==> config.mk <==
export PLATFORM = ihp-sg13g2
export DESIGN_NAME = rom_arbiter_flat
export DESIGN_NICKNAME = d
export VERILOG_FILES = /design/src/rtl/rom_arbiter_if.sv /design/src/rtl/rom_arbiter.sv /design/src/flat_wrapper.sv
export SDC_FILE = /design/constraint.sdc
export NUM_CORES = 1
export LEC_CHECK = 0
export BUFFER_PORTS_ARGS = -buffer_cell sg13g2_buf_2
export CORE_MARGIN = 18
export CORE_UTILIZATION = 50
export DETAILED_ROUTE_END_ITERATION = 10
export GPL_TIMING_DRIVEN = 0
export PLACE_DENSITY = 0.79
export SLEW_MARGIN = 20
export SYNTH_ARGS = -nofsm -noshare
export SYNTH_HDL_FRONTEND = slang
export SYNTH_SLANG_ARGS = --single-unit
==> constraint.sdc <==
create_clock -name clk -period 1.1 [get_ports clk]
set_clock_uncertainty 0.15 [all_clocks]
set_input_delay 0.11 -clock clk [delete_from_list [all_inputs] [get_ports clk]]
set_output_delay 0.11 -clock clk [all_outputs]
set_load 0.01 [all_outputs]
==> src/rtl/rom_arbiter_if.sv <==
// Client- and ROM-side signal bundle for rom_arbiter.
// The arbiter connects through the slave modport; the clients and the ROM connect through master.
interface rom_arbiter_if #(
  parameter int AW = 3,
  parameter int DW = 8
);
  // Handshake: each req is a level request, with its add held stable while req is high.
  // gnt is a one-cycle pulse that marks acceptance, and the client drops req in that cycle
  // to make exactly one read. rvalid is a one-cycle strobe that cannot be stalled. rdata
  // holds its value between strobes.
  logic          req0;
  logic          req1;
  logic [AW-1:0] add0;
  logic [AW-1:0] add1;
  logic          gnt0;
  logic          gnt1;
  logic          rvalid0;
  logic          rvalid1;
  logic [DW-1:0] rdata0;
  logic [DW-1:0] rdata1;
  logic          rom_rd;
  logic [AW-1:0] rom_add;
  logic [DW-1:0] rom_data;
  logic          busy;
  logic [7:0]    rd_count;

  modport master (
    output req0, req1, add0, add1, rom_data,
    input  gnt0, gnt1, rvalid0, rvalid1, rdata0, rdata1, rom_rd, rom_add, busy, rd_count
  );

  modport slave (
    input  req0, req1, add0, add1, rom_data,
    output gnt0, gnt1, rvalid0, rvalid1, rdata0, rdata1, rom_rd, rom_add, busy, rd_count
  );
endinterface

==> src/rtl/rom_arbiter.sv <==
// Two-client read arbiter and sequencer for the 8x8 synchronous ROM (one read per 3 cycles).
// The default build uses round-robin arbitration. Defining ROM_ARB_FIXED_PRI_EN makes client 0 win every contention.
module rom_arbiter #(
  parameter int AW = 3,
  parameter int DW = 8
) (
  input  logic         clk,
  input  logic         rst_n,
  rom_arbiter_if.slave bus,
  output logic [1:0]   dbg_state
);

  typedef enum logic [1:0] {
    IDLE    = 2'd0,
    ISSUE   = 2'd1,
    CAPTURE = 2'd2
  } state_t;

  state_t state;
  state_t state_nx;
  logic   grant;
  logic   capture;
  logic   win;
  logic   owner;

`ifdef ROM_ARB_FIXED_PRI_EN
  assign win = ~bus.req0;
`else
  logic last;

  // On contention, the client that did not win last time gets the grant.
  assign win = (bus.req0 && bus.req1) ? ~last : bus.req1;

  always_ff @(posedge clk or negedge rst_n) begin
    if (!rst_n)     last <= 1'b1;
    else if (grant) last <= win;
  end
`endif

  always_ff @(posedge clk or negedge rst_n) begin
    if (!rst_n) state <= IDLE;
    else        state <= state_nx;
  end

  always_comb begin
    state_nx = state;
    case (state)
      IDLE:    if (bus.req0 || bus.req1) state_nx = ISSUE;
      ISSUE:   state_nx = CAPTURE;
      CAPTURE: state_nx = IDLE;
      default: state_nx = IDLE;
    endcase
  end

  always_comb begin
    grant   = 1'b0;
    capture = 1'b0;
    case (state)
      IDLE:    grant   = bus.req0 || bus.req1;
      CAPTURE: capture = 1'b1;
      default: ;
    endcase
  end

  assign bus.busy  = (state != IDLE);
  assign dbg_state = state;

  // The grant and response strobes are set only by their trigger, so every other edge clears them.
  always_ff @(posedge clk or negedge rst_n) begin
    if (!rst_n) begin
      bus.gnt0     <= 1'b0;
      bus.gnt1     <= 1'b0;
      bus.rom_rd   <= 1'b0;
      bus.rom_add  <= '0;
      owner        <= 1'b0;
      bus.rvalid0  <= 1'b0;
      bus.rvalid1  <= 1'b0;
      bus.rdata0   <= '0;
      bus.rdata1   <= '0;
      bus.rd_count <= '0;
    end else begin
      bus.gnt0    <= grant && !win;
      bus.gnt1    <= grant && win;
      bus.rom_rd  <= grant;
      bus.rvalid0 <= capture && !owner;
      bus.rvalid1 <= capture && owner;
      if (grant) begin
        owner       <= win;
        bus.rom_add <= win ? bus.add1 : bus.add0;
      end
      if (capture) begin
        if (owner) bus.rdata1 <= bus.rom_data;
        else       bus.rdata0 <= bus.rom_data;
        bus.rd_count <= bus.rd_count + 8'd1;
      end
    end
  end

endmodule

==> src/flat_wrapper.sv <==
// flat-port wrapper written by rule: the top's interface ports become plain ports
module rom_arbiter_flat 
#(
  parameter int AW = 3,
  parameter int DW = 8
)
  (clk, rst_n, dbg_state, bus_req0, bus_req1, bus_add0, bus_add1, bus_rom_data, bus_gnt0, bus_gnt1, bus_rvalid0, bus_rvalid1, bus_rdata0, bus_rdata1, bus_rom_rd, bus_rom_add, bus_busy, bus_rd_count);
  rom_arbiter_if #(.AW(AW), .DW(DW)) bus_i ();
  input  logic clk;
  input  logic rst_n;
  output logic [1:0] dbg_state;
  input wire logic [$bits(bus_i.req0)-1:0] bus_req0;
  input wire logic [$bits(bus_i.req1)-1:0] bus_req1;
  input wire logic [$bits(bus_i.add0)-1:0] bus_add0;
  input wire logic [$bits(bus_i.add1)-1:0] bus_add1;
  input wire logic [$bits(bus_i.rom_data)-1:0] bus_rom_data;
  output wire logic [$bits(bus_i.gnt0)-1:0] bus_gnt0;
  output wire logic [$bits(bus_i.gnt1)-1:0] bus_gnt1;
  output wire logic [$bits(bus_i.rvalid0)-1:0] bus_rvalid0;
  output wire logic [$bits(bus_i.rvalid1)-1:0] bus_rvalid1;
  output wire logic [$bits(bus_i.rdata0)-1:0] bus_rdata0;
  output wire logic [$bits(bus_i.rdata1)-1:0] bus_rdata1;
  output wire logic [$bits(bus_i.rom_rd)-1:0] bus_rom_rd;
  output wire logic [$bits(bus_i.rom_add)-1:0] bus_rom_add;
  output wire logic [$bits(bus_i.busy)-1:0] bus_busy;
  output wire logic [$bits(bus_i.rd_count)-1:0] bus_rd_count;
  assign bus_i.req0 = bus_req0;
  assign bus_i.req1 = bus_req1;
  assign bus_i.add0 = bus_add0;
  assign bus_i.add1 = bus_add1;
  assign bus_i.rom_data = bus_rom_data;
  assign bus_gnt0 = bus_i.gnt0;
  assign bus_gnt1 = bus_i.gnt1;
  assign bus_rvalid0 = bus_i.rvalid0;
  assign bus_rvalid1 = bus_i.rvalid1;
  assign bus_rdata0 = bus_i.rdata0;
  assign bus_rdata1 = bus_i.rdata1;
  assign bus_rom_rd = bus_i.rom_rd;
  assign bus_rom_add = bus_i.rom_add;
  assign bus_busy = bus_i.busy;
  assign bus_rd_count = bus_i.rd_count;
  rom_arbiter #(.AW(AW), .DW(DW)) u_core (.clk(clk), .rst_n(rst_n), .bus(bus_i), .dbg_state(dbg_state));
endmodule
== After elaboration in Yosys (flattened, before gate mapping) ==
Cells that the tools add are included.
Word-level totals
  logic and storage cells: 36
  bits of input ports: 18
  output and inout port bits: 35
  register bits: 36
Cells by class
  bitwise operators: 2
  eq/ne operators: 3
  mux-type cells: 6
  reductions and logical operators: 12
  $add $sub $neg: 1
Operators by type and width (count)
  8-bit by 1-bit adder with 8-bit output, second input constant: 1
  1-bit logical AND: 5
  2-bit one-hot mux with 2 select lines: 1
  2-bit AND reduction: 2
  1-bit two-way mux: 3
  3-bit two-way mux: 1
  2-bit by 1-bit equality test with 1-bit output, second input constant: 1
  2-bit equality test, second input constant: 1
  1-bit zero test: 2
  2-bit zero test: 1
  2-bit two-way mux: 1
  2-bit by 1-bit != test with 1-bit output, second input constant: 1
  1-bit inverter: 2
  2-bit nonzero test: 1
  1-bit logical OR: 1

== Depth between registers and ports, before layout ==
Gate-level depths: netlist (run 1).
  word-level depth: 4
  mapped depth: 4
  mapped depth without buffers: 4

== Worst setup path after synthesis (run 1) ==
Ideal clock, no wire load.
  kind: reg2reg
  start: reg u_core.state[1], in the netlist u_core.dbg_state[1]
  end: reg u_core.bus.rdata0[0] (netlist name)
  arrival: 0.751 ns
  slack: 0.077 ns
  cell stages (with the launch flop): 5
  setup time: 0.122 ns
  data required time: 0.828 ns
  period minus slack after synthesis: 1.023 ns
  buffers on the path: 1
  path through: dfrbpq_1 -> nor2b_2 -> and2_1 -> buf_4 -> mux2_1
Between the ends
  cells in the longest elaborated chain, start to end: 3
Ends and longest elaborated chain
  start, declared: line rom_arbiter.sv:19  | state_t state;
  start signal, assigned: line rom_arbiter.sv:42  | else state <= state_nx;
  2-bit equality test: line rom_arbiter.sv:58  | case (state)
  1-bit two-way mux: line rom_arbiter.sv:58
  2-bit AND reduction (no line)
No other way between the ends.
A chain may end at the register's enable or synchronous reset.

== Worst setup path after layout (run 1) ==
  start: reg u_core.state[1], in the netlist u_core.dbg_state[1]
  end: reg u_core.bus.rdata0[1] (netlist name)
Between the ends
  cells in the longest elaborated chain, start to end: 3
Ends and longest elaborated chain (line)
  2-bit equality test: rom_arbiter.sv:58
  1-bit two-way mux: rom_arbiter.sv:58
  2-bit AND reduction (no line)
No other way between the ends.

==> results.ini, run 1 <==
[critical_path]
cpMaxStageDelayCell=dfrbpq_2
cp_max_fo=8
crit_path_end_kind=flip-flop
rr_worst_depth=5
startpoint=u_core.dbg_state[1]
cp-start-kind=flip-flop
crit_family=simple AND/OR/NAND/NOR gates
crit_path_cell_trace=nor2b_2 -> and2_1 -> buf_4 -> buf_16 -> mux2_1
cp_data_required_time_ps=1050
max_stage_delay_ps=210
crit_buf_inv=2
rr_startpoint=u_core.dbg_state[1]
reg2reg_slack_ps=60
r2r-end=u_core.bus.rdata0[1]
crit_type=flip-flop to flip-flop
arrival_ps=1000

[synth]
avgSynthCellArea_um2=24.0
ys_warn_count=1
synth_area_um2=2640
synth-compound-area-share_pct=4.59
syn-num-nets=128
synth_seq_cells=36
synth_comb_area_leader=multiplexers
synthSimpleGateAreaFrac_pct=8.85
synth_mux_area_share_pct=11.7
ys_seq_area_share_pct=66.7
synth_xor_area_share_pct=4.39
postSynthCellCount=110
synth_cell_type_count=20

[die]
num_tap_cells=0
fp.dieH_um=109
ios=53
core_area_um2=4900
initial_utilization_pct=54.0
row_count=18
die_area_um2=11800
die_w_um=109

[global_route]
grt_start_max_net_pins=9
track_usage_pct=6.44
overflow=0
first_global_vias=1114
antenna_found_initial=0
grt_first_pass_wirelength_mm=8.07

[sta]
slew_headroom_pct=91.0
setup_violations=0
finalCriticalPeriod_ps=1040
rsz0062_at_grt=no
drv_slew=0
fin_crit_sh_pct=94.9
fmax_mhz=958
fin_ws_ps=56.3
worstMarginPinSlew_ps=225
drv_fanout=0
finalHoldViolCount=0

[finish]
nets=216
fill_cells=191
antenna_cells=0
drive_gt1_share_pct=35.5
fin_area_um2=3630
syn_to_final_growth_pct=37.1

[drt]
wl_metal3_mm=2.16
ant_nets=0
drtIter0Drc=62
detail_route.vias_per_cell=5.40
routedWlPerCell_um=26.2
wirelength_mm=5.25
wl_metal2_mm=3.06
dr.pass1.iters=4
drc=0
wl_metal4_um=35
vias=1079

[clock_tree]
insertion_delay_ps=220
htreeDepth=3
ctsRootBufferMaster=buf_4
path_clk_slew_ps=40
cts_tree=done
cts_sinks=36
numCtsBuffers=9
cts_max_path_buffers=2

[power]
power.density_nw_per_um2=1320
leakage_nw=113
peakVddDrop_mv=20.1

[min_path]
hold_class=primary input to flip-flop
min_to=u_core.bus.rom_add[2]
hold_start=bus_req0
hold_path_depth=3

[run_status]
status=completed

[placement]
port_buffers=52
place_ws_ps=-184
postPlaceCellArea_um2=3170
hpwl_mm=3.83
gp_congestion=0.568

[run]
cap_violations=0

==> cells in the mapped netlist, drive strengths merged <==
master / count / area, um2
nand2: 3 / 21.8
nor2b: 3 / 30.8
xnor2: 4 / 58.1
nand4: 1 / 10.9
o21ai: 5 / 45.4
nor4: 2 / 43.5
nor3: 1 / 9.07
dfrbpq: 36 / 1760
nand2b: 1 / 9.07
xor2: 4 / 58.1
nand3b: 1 / 12.7
nand3: 3 / 27.2
a221oi: 3 / 43.5
a22oi: 3 / 32.5
buf: 2 / 29.0
nor2: 2 / 14.5
and2: 6 / 54.4
inv: 13 / 70.8
mux2: 17 / 308
==> worst max path at each step <==
stage / to / slack (ps) / cells after the start
2_1_floorplan: u_core.bus.rdata0[0] / 80 / 4
3_3_place_gp: u_core.bus.rdata0[2] / 30 / 4
3_5_place_dp: u_core.bus.rdata0[2] / -180 / 5
4_1_cts: u_core.bus.rdata0[7] / 10 / 5
5_1_grt: u_core.bus.rdata0[4] / 10 / 5
6_report: u_core.bus.rdata0[1] / 60 / 5
==> cells in the final DEF, fill, tap and decap left out, types with 2 or more instances in the layout <==
master,n
buf_4,13
a221oi_1,3
nor2b_1,2
buf_2,52
a22oi_1,3
o21ai_1,5
and2_1,6
nand2_1,3
nand3_1,3
mux2_1,17
xnor2_1,4
dfrbpq_1,35
dlygate4sd3_1,13
nor4_2,2
inv_1,17
buf_1,9
xor2_1,4
==> cell type report <==
cell class | count | area (um2) | share of cell area, %
clock buffers | 9 | 131 | 3.60
repair buffers | 77 | 824 | 22.7
clock inverters | 4 | 21.8 | 0.601
plain buffers | 2 | 29.0 | 0.801
multi-input cells | 59 | 784 | 21.6
flip-flops and latches | 36 | 1770 | 48.7
inverters | 13 | 70.8 | 1.95
==> worst min-delay path: stages <==
cell and delay (ps):
buf_2 70, o21ai_1 130, a22oi_1 70
==> layer usage <==
metal	GRT usage (%)	share of wire (%)	vias up
Metal1	-	-	580
Metal4	0	0.67	0
Metal5	0	0	-
Metal3	9.03	41	12
Metal2	17.9	58	487
==> metrics by stage <==
stage | total power [W] | hold WS, ps | std cells | utilization [%] | setup TNS, ps
floorplan | 0.00345 | 55.6 | 110 | - | 0
global placement | 0.00402 | 116 | 162 | 63.6 | 0
detailed placement | 0.00408 | 118 | 170 | 64.8 | -2280
CTS | 0.00473 | 52.6 | 197 | 72.6 | 0
global route | 0.00503 | 58.8 | 200 | 74.0 | 0
finish | 0.00479 | 53.2 | 200 | 74.0 | 0
==> registers in the layout, summed over array words and instances, names as in the netlist, 2 cells and up <==
register / cells
u_core.bus.rdata1: 8
u_core.bus.rom_add: 3
u_core.bus.rd_count: 8
u_core.bus.rdata0: 8
u_core.dbg_state: 2
==> where the power goes <==
part	internal, W	switching, W
Sequential	0.00257	0.000231
Combinational	0.000779	0.000614
Clock	0.000310	0.000292
==> cell families after synthesis <==
logic type | count (synthesis)
DFF | 36
and+or+nand+nor | 23
muxes | 17
buffers and inverters | 15
AOI/OAI and AO/OA | 11
xor gates and xnor gates | 8
==> what timing repair did <==
| action | in CTS | in global routing |
|---|---|---|
| hold endpoints to repair | 21 | 0 |
| setup endpoints to repair | 15 | 15 |
| hold buffers | 13 | 0 |
| pin swaps | 0 | 2 |
| gates resized for setup | 4 | 4 |
| setup buffers | 1 | 3 |
Note: power is estimated with default switching activity, not from simulation.
==> run 2, diff against run 1 <==
--- a/config.mk
+++ b/config.mk
@@ -10,7 +10,7 @@
 export CORE_UTILIZATION = 50
 export DETAILED_ROUTE_END_ITERATION = 10
 export GPL_TIMING_DRIVEN = 0
-export PLACE_DENSITY = 0.79
+export PLACE_DENSITY = 0.92
 export SLEW_MARGIN = 20
 export SYNTH_ARGS = -nofsm -noshare
 export SYNTH_HDL_FRONTEND = slang
==> results.ini, run 2 (synthesized netlist as in run 1, its figures left out) <==
[power]
internal_power_w=0.00363  ; was 0.00366 W
seqPwrFrac_pct=58.6  ; was 58.4%
p_clk_share_pct=12.7  ; was 12.5%
power.density_nw_per_um2=1330  ; was 1320 nW/um2
p_comb_share_pct=28.8  ; was 29.1%
switchingPower_w=0.00114  ; about the same
swShare_pct=24.0  ; was 23.7%
peakVddDrop_mv=9.55  ; was 20.1 mV
leakage_nw=111  ; was 113 nW

[finish]
syn_to_final_growth_pct=35.2  ; was 37.1%
final_common_cell=buf_2  ; unchanged
nets=215  ; was 216
fin_area_um2=3570  ; was 3630 um2
final_cell_mix=buf_2, dfrbpq_1, mux2_1, inv_1, dlygate4sd3_1  ; was buf_2, dfrbpq_1, inv_1, mux2_1
reg_top3=u_core.bus.rd_count x8, u_core.bus.rdata0 x8, u_core.bus.rdata1 x8  ; unchanged
drive_gt1_share_pct=35.7  ; was 35.5%
fill_cells=211  ; was 191
fin_cells=199  ; was 200
antenna_cells=0  ; unchanged

[drt]
wirelength_mm=5.45  ; was 5.25 mm
wl_metal3_mm=2.21  ; was 2.16 mm
routedWlPerCell_um=27.4  ; was 26.2 um
vias=1117  ; was 1079
wl_metal4_um=105  ; was 35 um
wl_metal2_mm=3.14  ; was 3.06 mm
ant_nets=0  ; unchanged
drtIter0Drc=47  ; was 62
drc=0  ; unchanged
detail_route.vias_per_cell=5.61  ; was 5.40
dr.pass1.iters=4  ; unchanged

[sta]
finalHoldViolCount=0  ; unchanged
fmax_mhz=955  ; was 958 MHz
rsz0062_at_grt=yes  ; was no
fin_setup_tns_ps=0  ; unchanged
finalCriticalPeriod_ps=1050  ; was 1040 ps
whs_ps=20.6  ; was 53.2 ps
setup_violations=0  ; unchanged
drv_slew=0  ; unchanged
drv_fanout=0  ; unchanged
fin_crit_sh_pct=95.2  ; was 94.9%
worstMarginPinSlew_ps=237  ; was 225 ps
slew_headroom_pct=90.5  ; was 91.0%
fin_ws_ps=53.3  ; was 56.3 ps

[critical_path]
cp_max_fo=5  ; was 8
cpMaxStageDelayCell=dfrbpq_1  ; was dfrbpq_2
cp_data_required_time_ps=840  ; was 1050 ps
arrival_ps=790  ; was 1000 ps
crit_type=flip-flop to primary output  ; was flip-flop to flip-flop
crit_family=buffers and inverters  ; was simple AND/OR/NAND/NOR gates
crit_buf_inv=2  ; unchanged
crit_path_end_kind=primary output  ; was flip-flop
crit_path_cell_trace=nor2_1 -> inv_1 -> buf_2  ; was nor2b_2 -> and2_1 -> buf_4 -> buf_16 -> mux2_1
cp-start-kind=flip-flop  ; unchanged
max_stage_delay_ps=220  ; was 210 ps

[min_path]
hold_class=primary input to flip-flop  ; unchanged

[global_route]
antenna_found_initial=0  ; unchanged
overflow=0  ; unchanged
first_global_vias=1156  ; was 1114
grt_first_pass_wirelength_mm=8.44  ; was 8.07 mm
grt_start_max_net_pins=9  ; unchanged
track_usage_pct=6.55  ; was 6.44%

[placement]
port_buffers=52  ; unchanged
hpwl_mm=4.14  ; was 3.83 mm
gp_congestion=0.540  ; was 0.568
postPlaceCellArea_um2=3170  ; about the same
place_ws_ps=-198  ; was -184 ps
dp.cells=169  ; was 170

[clock_tree]
cts_tree=done  ; unchanged
insertion_delay_ps=220  ; about the same
cts_max_path_buffers=2  ; unchanged
numCtsBuffers=9  ; unchanged
cts_sinks=36  ; unchanged
htreeDepth=3  ; unchanged
ctsRootBufferMaster=buf_4  ; unchanged
path_clk_slew_ps=40  ; about the same

[die]
num_tap_cells=0  ; unchanged
row_count=18  ; unchanged
fp.dieH_um=109  ; unchanged
die_w_um=109  ; unchanged
core_area_um2=4900  ; unchanged
initial_utilization_pct=54.0  ; unchanged
ios=53  ; unchanged
die_area_um2=11800  ; unchanged

[run]
cap_violations=0  ; unchanged

[run_status]
status=completed  ; unchanged

## run 2: cell count changes in the layout (fill, tap and decap cells not counted), sizes merged
cell | before | now
dlygate4sd3 | 13 | 12
## run 2: final timing paths
path                                        start                     end  slack, ps  cells past startpoint
max reg2reg                   u_core.dbg_state[1]    u_core.bus.rdata1[1]         60                      5
min                                      bus_req1         u_core.bus.gnt0         20                      3
max                           u_core.dbg_state[0]                bus_busy         50                      3
min in group asynchronous                   rst_n   u_core.bus.rom_add[2]        140                      2
max in group asynchronous                   rst_n    u_core.bus.rdata0[3]        360                      3
min reg2reg                u_core.bus.rd_count[7]  u_core.bus.rd_count[7]        150                      1
## run 2: final cells by class
| class | instances | area (um2) | share of cell area [%] |
|---|---|---|---|
| flip-flops and latches | 36 | 1770 | 49.4 |
| repair buffers | 77 | 789 | 22.1 |
| multi-input cells | 59 | 780 | 21.8 |
| clock buffers | 9 | 131 | 3.65 |
| inverters | 13 | 72.6 | 2.03 |
| clock inverters | 4 | 21.8 | 0.609 |
| plain buffers | 1 | 14.5 | 0.406 |
## run 2: per-stage QoR
stage / total power [W] / utilization [%]
global route: 0.00501 / 73.0
CTS: 0.00478 / 72.8
global placement: 0.00401 / 63.6
finish: 0.00477 / 73.0
detailed placement: 0.00410 / 64.6
floorplan: 0.00345 / -
## run 2: power by group through the flow
stage          clock network [W]  logic, W  registers (W)
6_report                0.000605   0.00137        0.00279
5_1_grt                 0.000667   0.00149        0.00285
4_1_cts                 0.000615   0.00137        0.00280
3_5_place_dp                   0   0.00129        0.00281
3_3_place_gp                   0   0.00123        0.00278
2_1_floorplan                  0  0.000571        0.00288
## run 2: layer usage
metal | up-vias | part of all wire (%) | track usage [%]
Metal2 | 510 | 58 | 18.5
Metal4 | 0 | 1.9 | 0
Metal5 | - | 0 | 0
Metal3 | 28 | 40 | 8.97
Metal1 | 579 | - | -
## run 2: repair_timing
action	in CTS	in global routing
setup buffers	3	3
hold buffers	12	0
setup endpoints to repair	16	13
pin swaps	1	1
endpoints found under the hold margin	21	0
resized for setup	5	1
## run 2: tightest hold or removal path: cells and delay by family
family | cells | cell delay [ps]
buf+inv | 1 | 90
simple gates | 2 | 150
==> run 3, diff against run 2 <==
--- a/config.mk
+++ b/config.mk
@@ -11,6 +11,7 @@
 export DETAILED_ROUTE_END_ITERATION = 10
 export GPL_TIMING_DRIVEN = 0
 export PLACE_DENSITY = 0.92
+export REMOVE_ABC_BUFFERS = 1
 export SLEW_MARGIN = 20
 export SYNTH_ARGS = -nofsm -noshare
 export SYNTH_HDL_FRONTEND = slang
==> results.ini, run 3 (synthesized netlist as in run 1, its figures left out) <==
[drt]
routedWlPerCell_um=27.4  ; about the same
wirelength_mm=5.53  ; was 5.45 mm
ant_nets=0  ; unchanged
vias=1165  ; was 1117
wl_metal3_mm=2.42  ; was 2.21 mm
wl_metal2_mm=2.92  ; was 3.14 mm
detail_route.vias_per_cell=5.77  ; was 5.61
drc=0  ; unchanged
dr.pass1.iters=4  ; unchanged
drtIter0Drc=103  ; was 47
wl_metal4_um=181  ; was 105 um

[placement]
place_ws_ps=-163  ; was -198 ps
gp_congestion=0.529  ; was 0.540
hpwl_mm=4.03  ; was 4.14 mm
port_buffers=52  ; unchanged

[clock_tree]
ctsRootBufferMaster=buf_4  ; unchanged
htreeDepth=3  ; unchanged
insertion_delay_ps=220  ; about the same
cts_max_path_buffers=2  ; unchanged
cts_tree=done  ; unchanged
numCtsBuffers=9  ; unchanged
cts_sinks=36  ; unchanged
path_clk_slew_ps=40  ; about the same

[die]
die_area_um2=11800  ; unchanged
initial_utilization_pct=54.0  ; unchanged
die_w_um=109  ; unchanged
ios=53  ; unchanged
core_area_um2=4900  ; unchanged
fp.dieH_um=109  ; unchanged
row_count=18  ; unchanged
num_tap_cells=0  ; unchanged

[min_path]
hold_class=primary input to flip-flop  ; unchanged
hold_start=bus_req1  ; unchanged
hold_path_depth=3  ; unchanged
min_to=u_core.bus.gnt0  ; unchanged

[power]
leakage_nw=115  ; was 111 nW
power.density_nw_per_um2=1330  ; about the same
total_power_w=0.00479  ; was 0.00477 W
peakVddDrop_mv=5.55  ; was 9.55 mV

[sta]
setup_violations=0  ; unchanged
drv_fanout=0  ; unchanged
slew_headroom_pct=91.1  ; was 90.5%
whs_ps=16.7  ; was 20.6 ps
finalCriticalPeriod_ps=1040  ; was 1050 ps
drv_slew=0  ; unchanged
fmax_mhz=966  ; was 955 MHz
finalHoldViolCount=0  ; unchanged
fin_ws_ps=64.5  ; was 53.3 ps
fin_crit_sh_pct=94.1  ; was 95.2%
worstMarginPinSlew_ps=222  ; was 237 ps

[finish]
nets=218  ; was 215
syn_to_final_growth_pct=35.8  ; was 35.2%
final_cell_mix=buf_2, dfrbpq_1, inv_1, mux2_1, buf_1  ; was buf_2, dfrbpq_1, mux2_1, inv_1, dlygate4sd3_1
drive_gt1_share_pct=35.6  ; was 35.7%
antenna_cells=0  ; unchanged
regArea_um2=1770  ; about the same
fill_cells=187  ; was 211
final_common_cell=buf_2  ; unchanged
reg_top3=u_core.bus.rd_count x8, u_core.bus.rdata0 x8, u_core.bus.rdata1 x8  ; unchanged
multiInputGateArea_um2=786  ; was 780 um2

[global_route]
first_global_vias=1189  ; was 1156
grt_start_max_net_pins=9  ; unchanged
antenna_found_initial=0  ; unchanged
track_usage_pct=6.72  ; was 6.55%
grt_first_pass_wirelength_mm=8.49  ; was 8.44 mm
overflow=0  ; unchanged

[critical_path]
crit_type=flip-flop to flip-flop  ; was flip-flop to primary output
reg2reg_slack_ps=60  ; about the same
r2r-end=u_core.bus.rd_count[6]  ; was u_core.bus.rdata1[1]
cp_max_fo=4  ; was 5
cp_data_required_time_ps=1030  ; was 840 ps
cp-start-kind=flip-flop  ; unchanged
crit_path_end_kind=flip-flop  ; was primary output
arrival_ps=970  ; was 790 ps
rr_startpoint=u_core.bus.rd_count[0]  ; was u_core.dbg_state[1]
rr_worst_depth=4  ; was 5

[run]
cap_violations=0  ; unchanged

[run_status]
status=completed  ; unchanged

==> run 3: final cells by class <==
type	instances	area share (%)
Multi-Input combinational cell	59	21.9
Clock buffer	9	3.64
Inverter	13	1.97
Timing Repair Buffer	81	22.7
Sequential cell	36	49.2
Clock inverter	4	0.606
==> run 3: per-layer routing <==
layer	vias to the layer above	track usage (%)	part of all wire, %
Metal5	-	0	0
Metal4	0	0	3.3
Metal3	39	10.0	44
Metal2	541	17.9	53
Metal1	585	-	-
==> run 3: worst max-delay path, stage by stage, from the launching register on <==
cell	delay [ps]
dfrbpq_1	230
nand3b_1	100
buf_4	100
nor4_2	150
xor2_1	160
==> run 3: repair_timing <==
action	4_1_cts	5_1_grt
gates resized for setup	4	5
pin swaps	1	2
endpoints found under the setup margin	16	21
setup buffers	4	6
hold buffers	12	0
endpoints found under the hold margin	21	0
==> run 3: worst max-delay path by stage <==
stage,startpoint,endpoint,depth (start not counted)
floorplan,u_core.dbg_state[1],u_core.bus.rdata1[0],3
detailed placement,u_core.dbg_state[1],u_core.bus.rdata0[5],4
finish,u_core.bus.rd_count[0],u_core.bus.rd_count[6],4
global placement,u_core.dbg_state[1],u_core.bus.rdata1[3],3
global route,u_core.dbg_state[1],u_core.last,5
CTS,u_core.dbg_state[1],u_core.bus.rdata0[0],4
==> run 3: stage by stage <==
step / setup TNS, ps / util [%] / instance area [um2] / cells
CTS: 0 / 72.2 / 3540 / 196
finish: 0 / 73.3 / 3590 / 202
floorplan: 0 / - / 2610 / 108
detailed placement: -1890 / 64.0 / 3140 / 167
global placement: -950 / 63.0 / 3090 / 160
global route: -6.75 / 73.3 / 3590 / 202
==> run 3: power by group <==
part	switching (W)	total (W)	internal (W)
clock	0.000293	0.000603	0.000310
sequential	0.000231	0.00280	0.00257
combinational	0.000625	0.00138	0.000756
total	0.00115	0.00479	0.00364
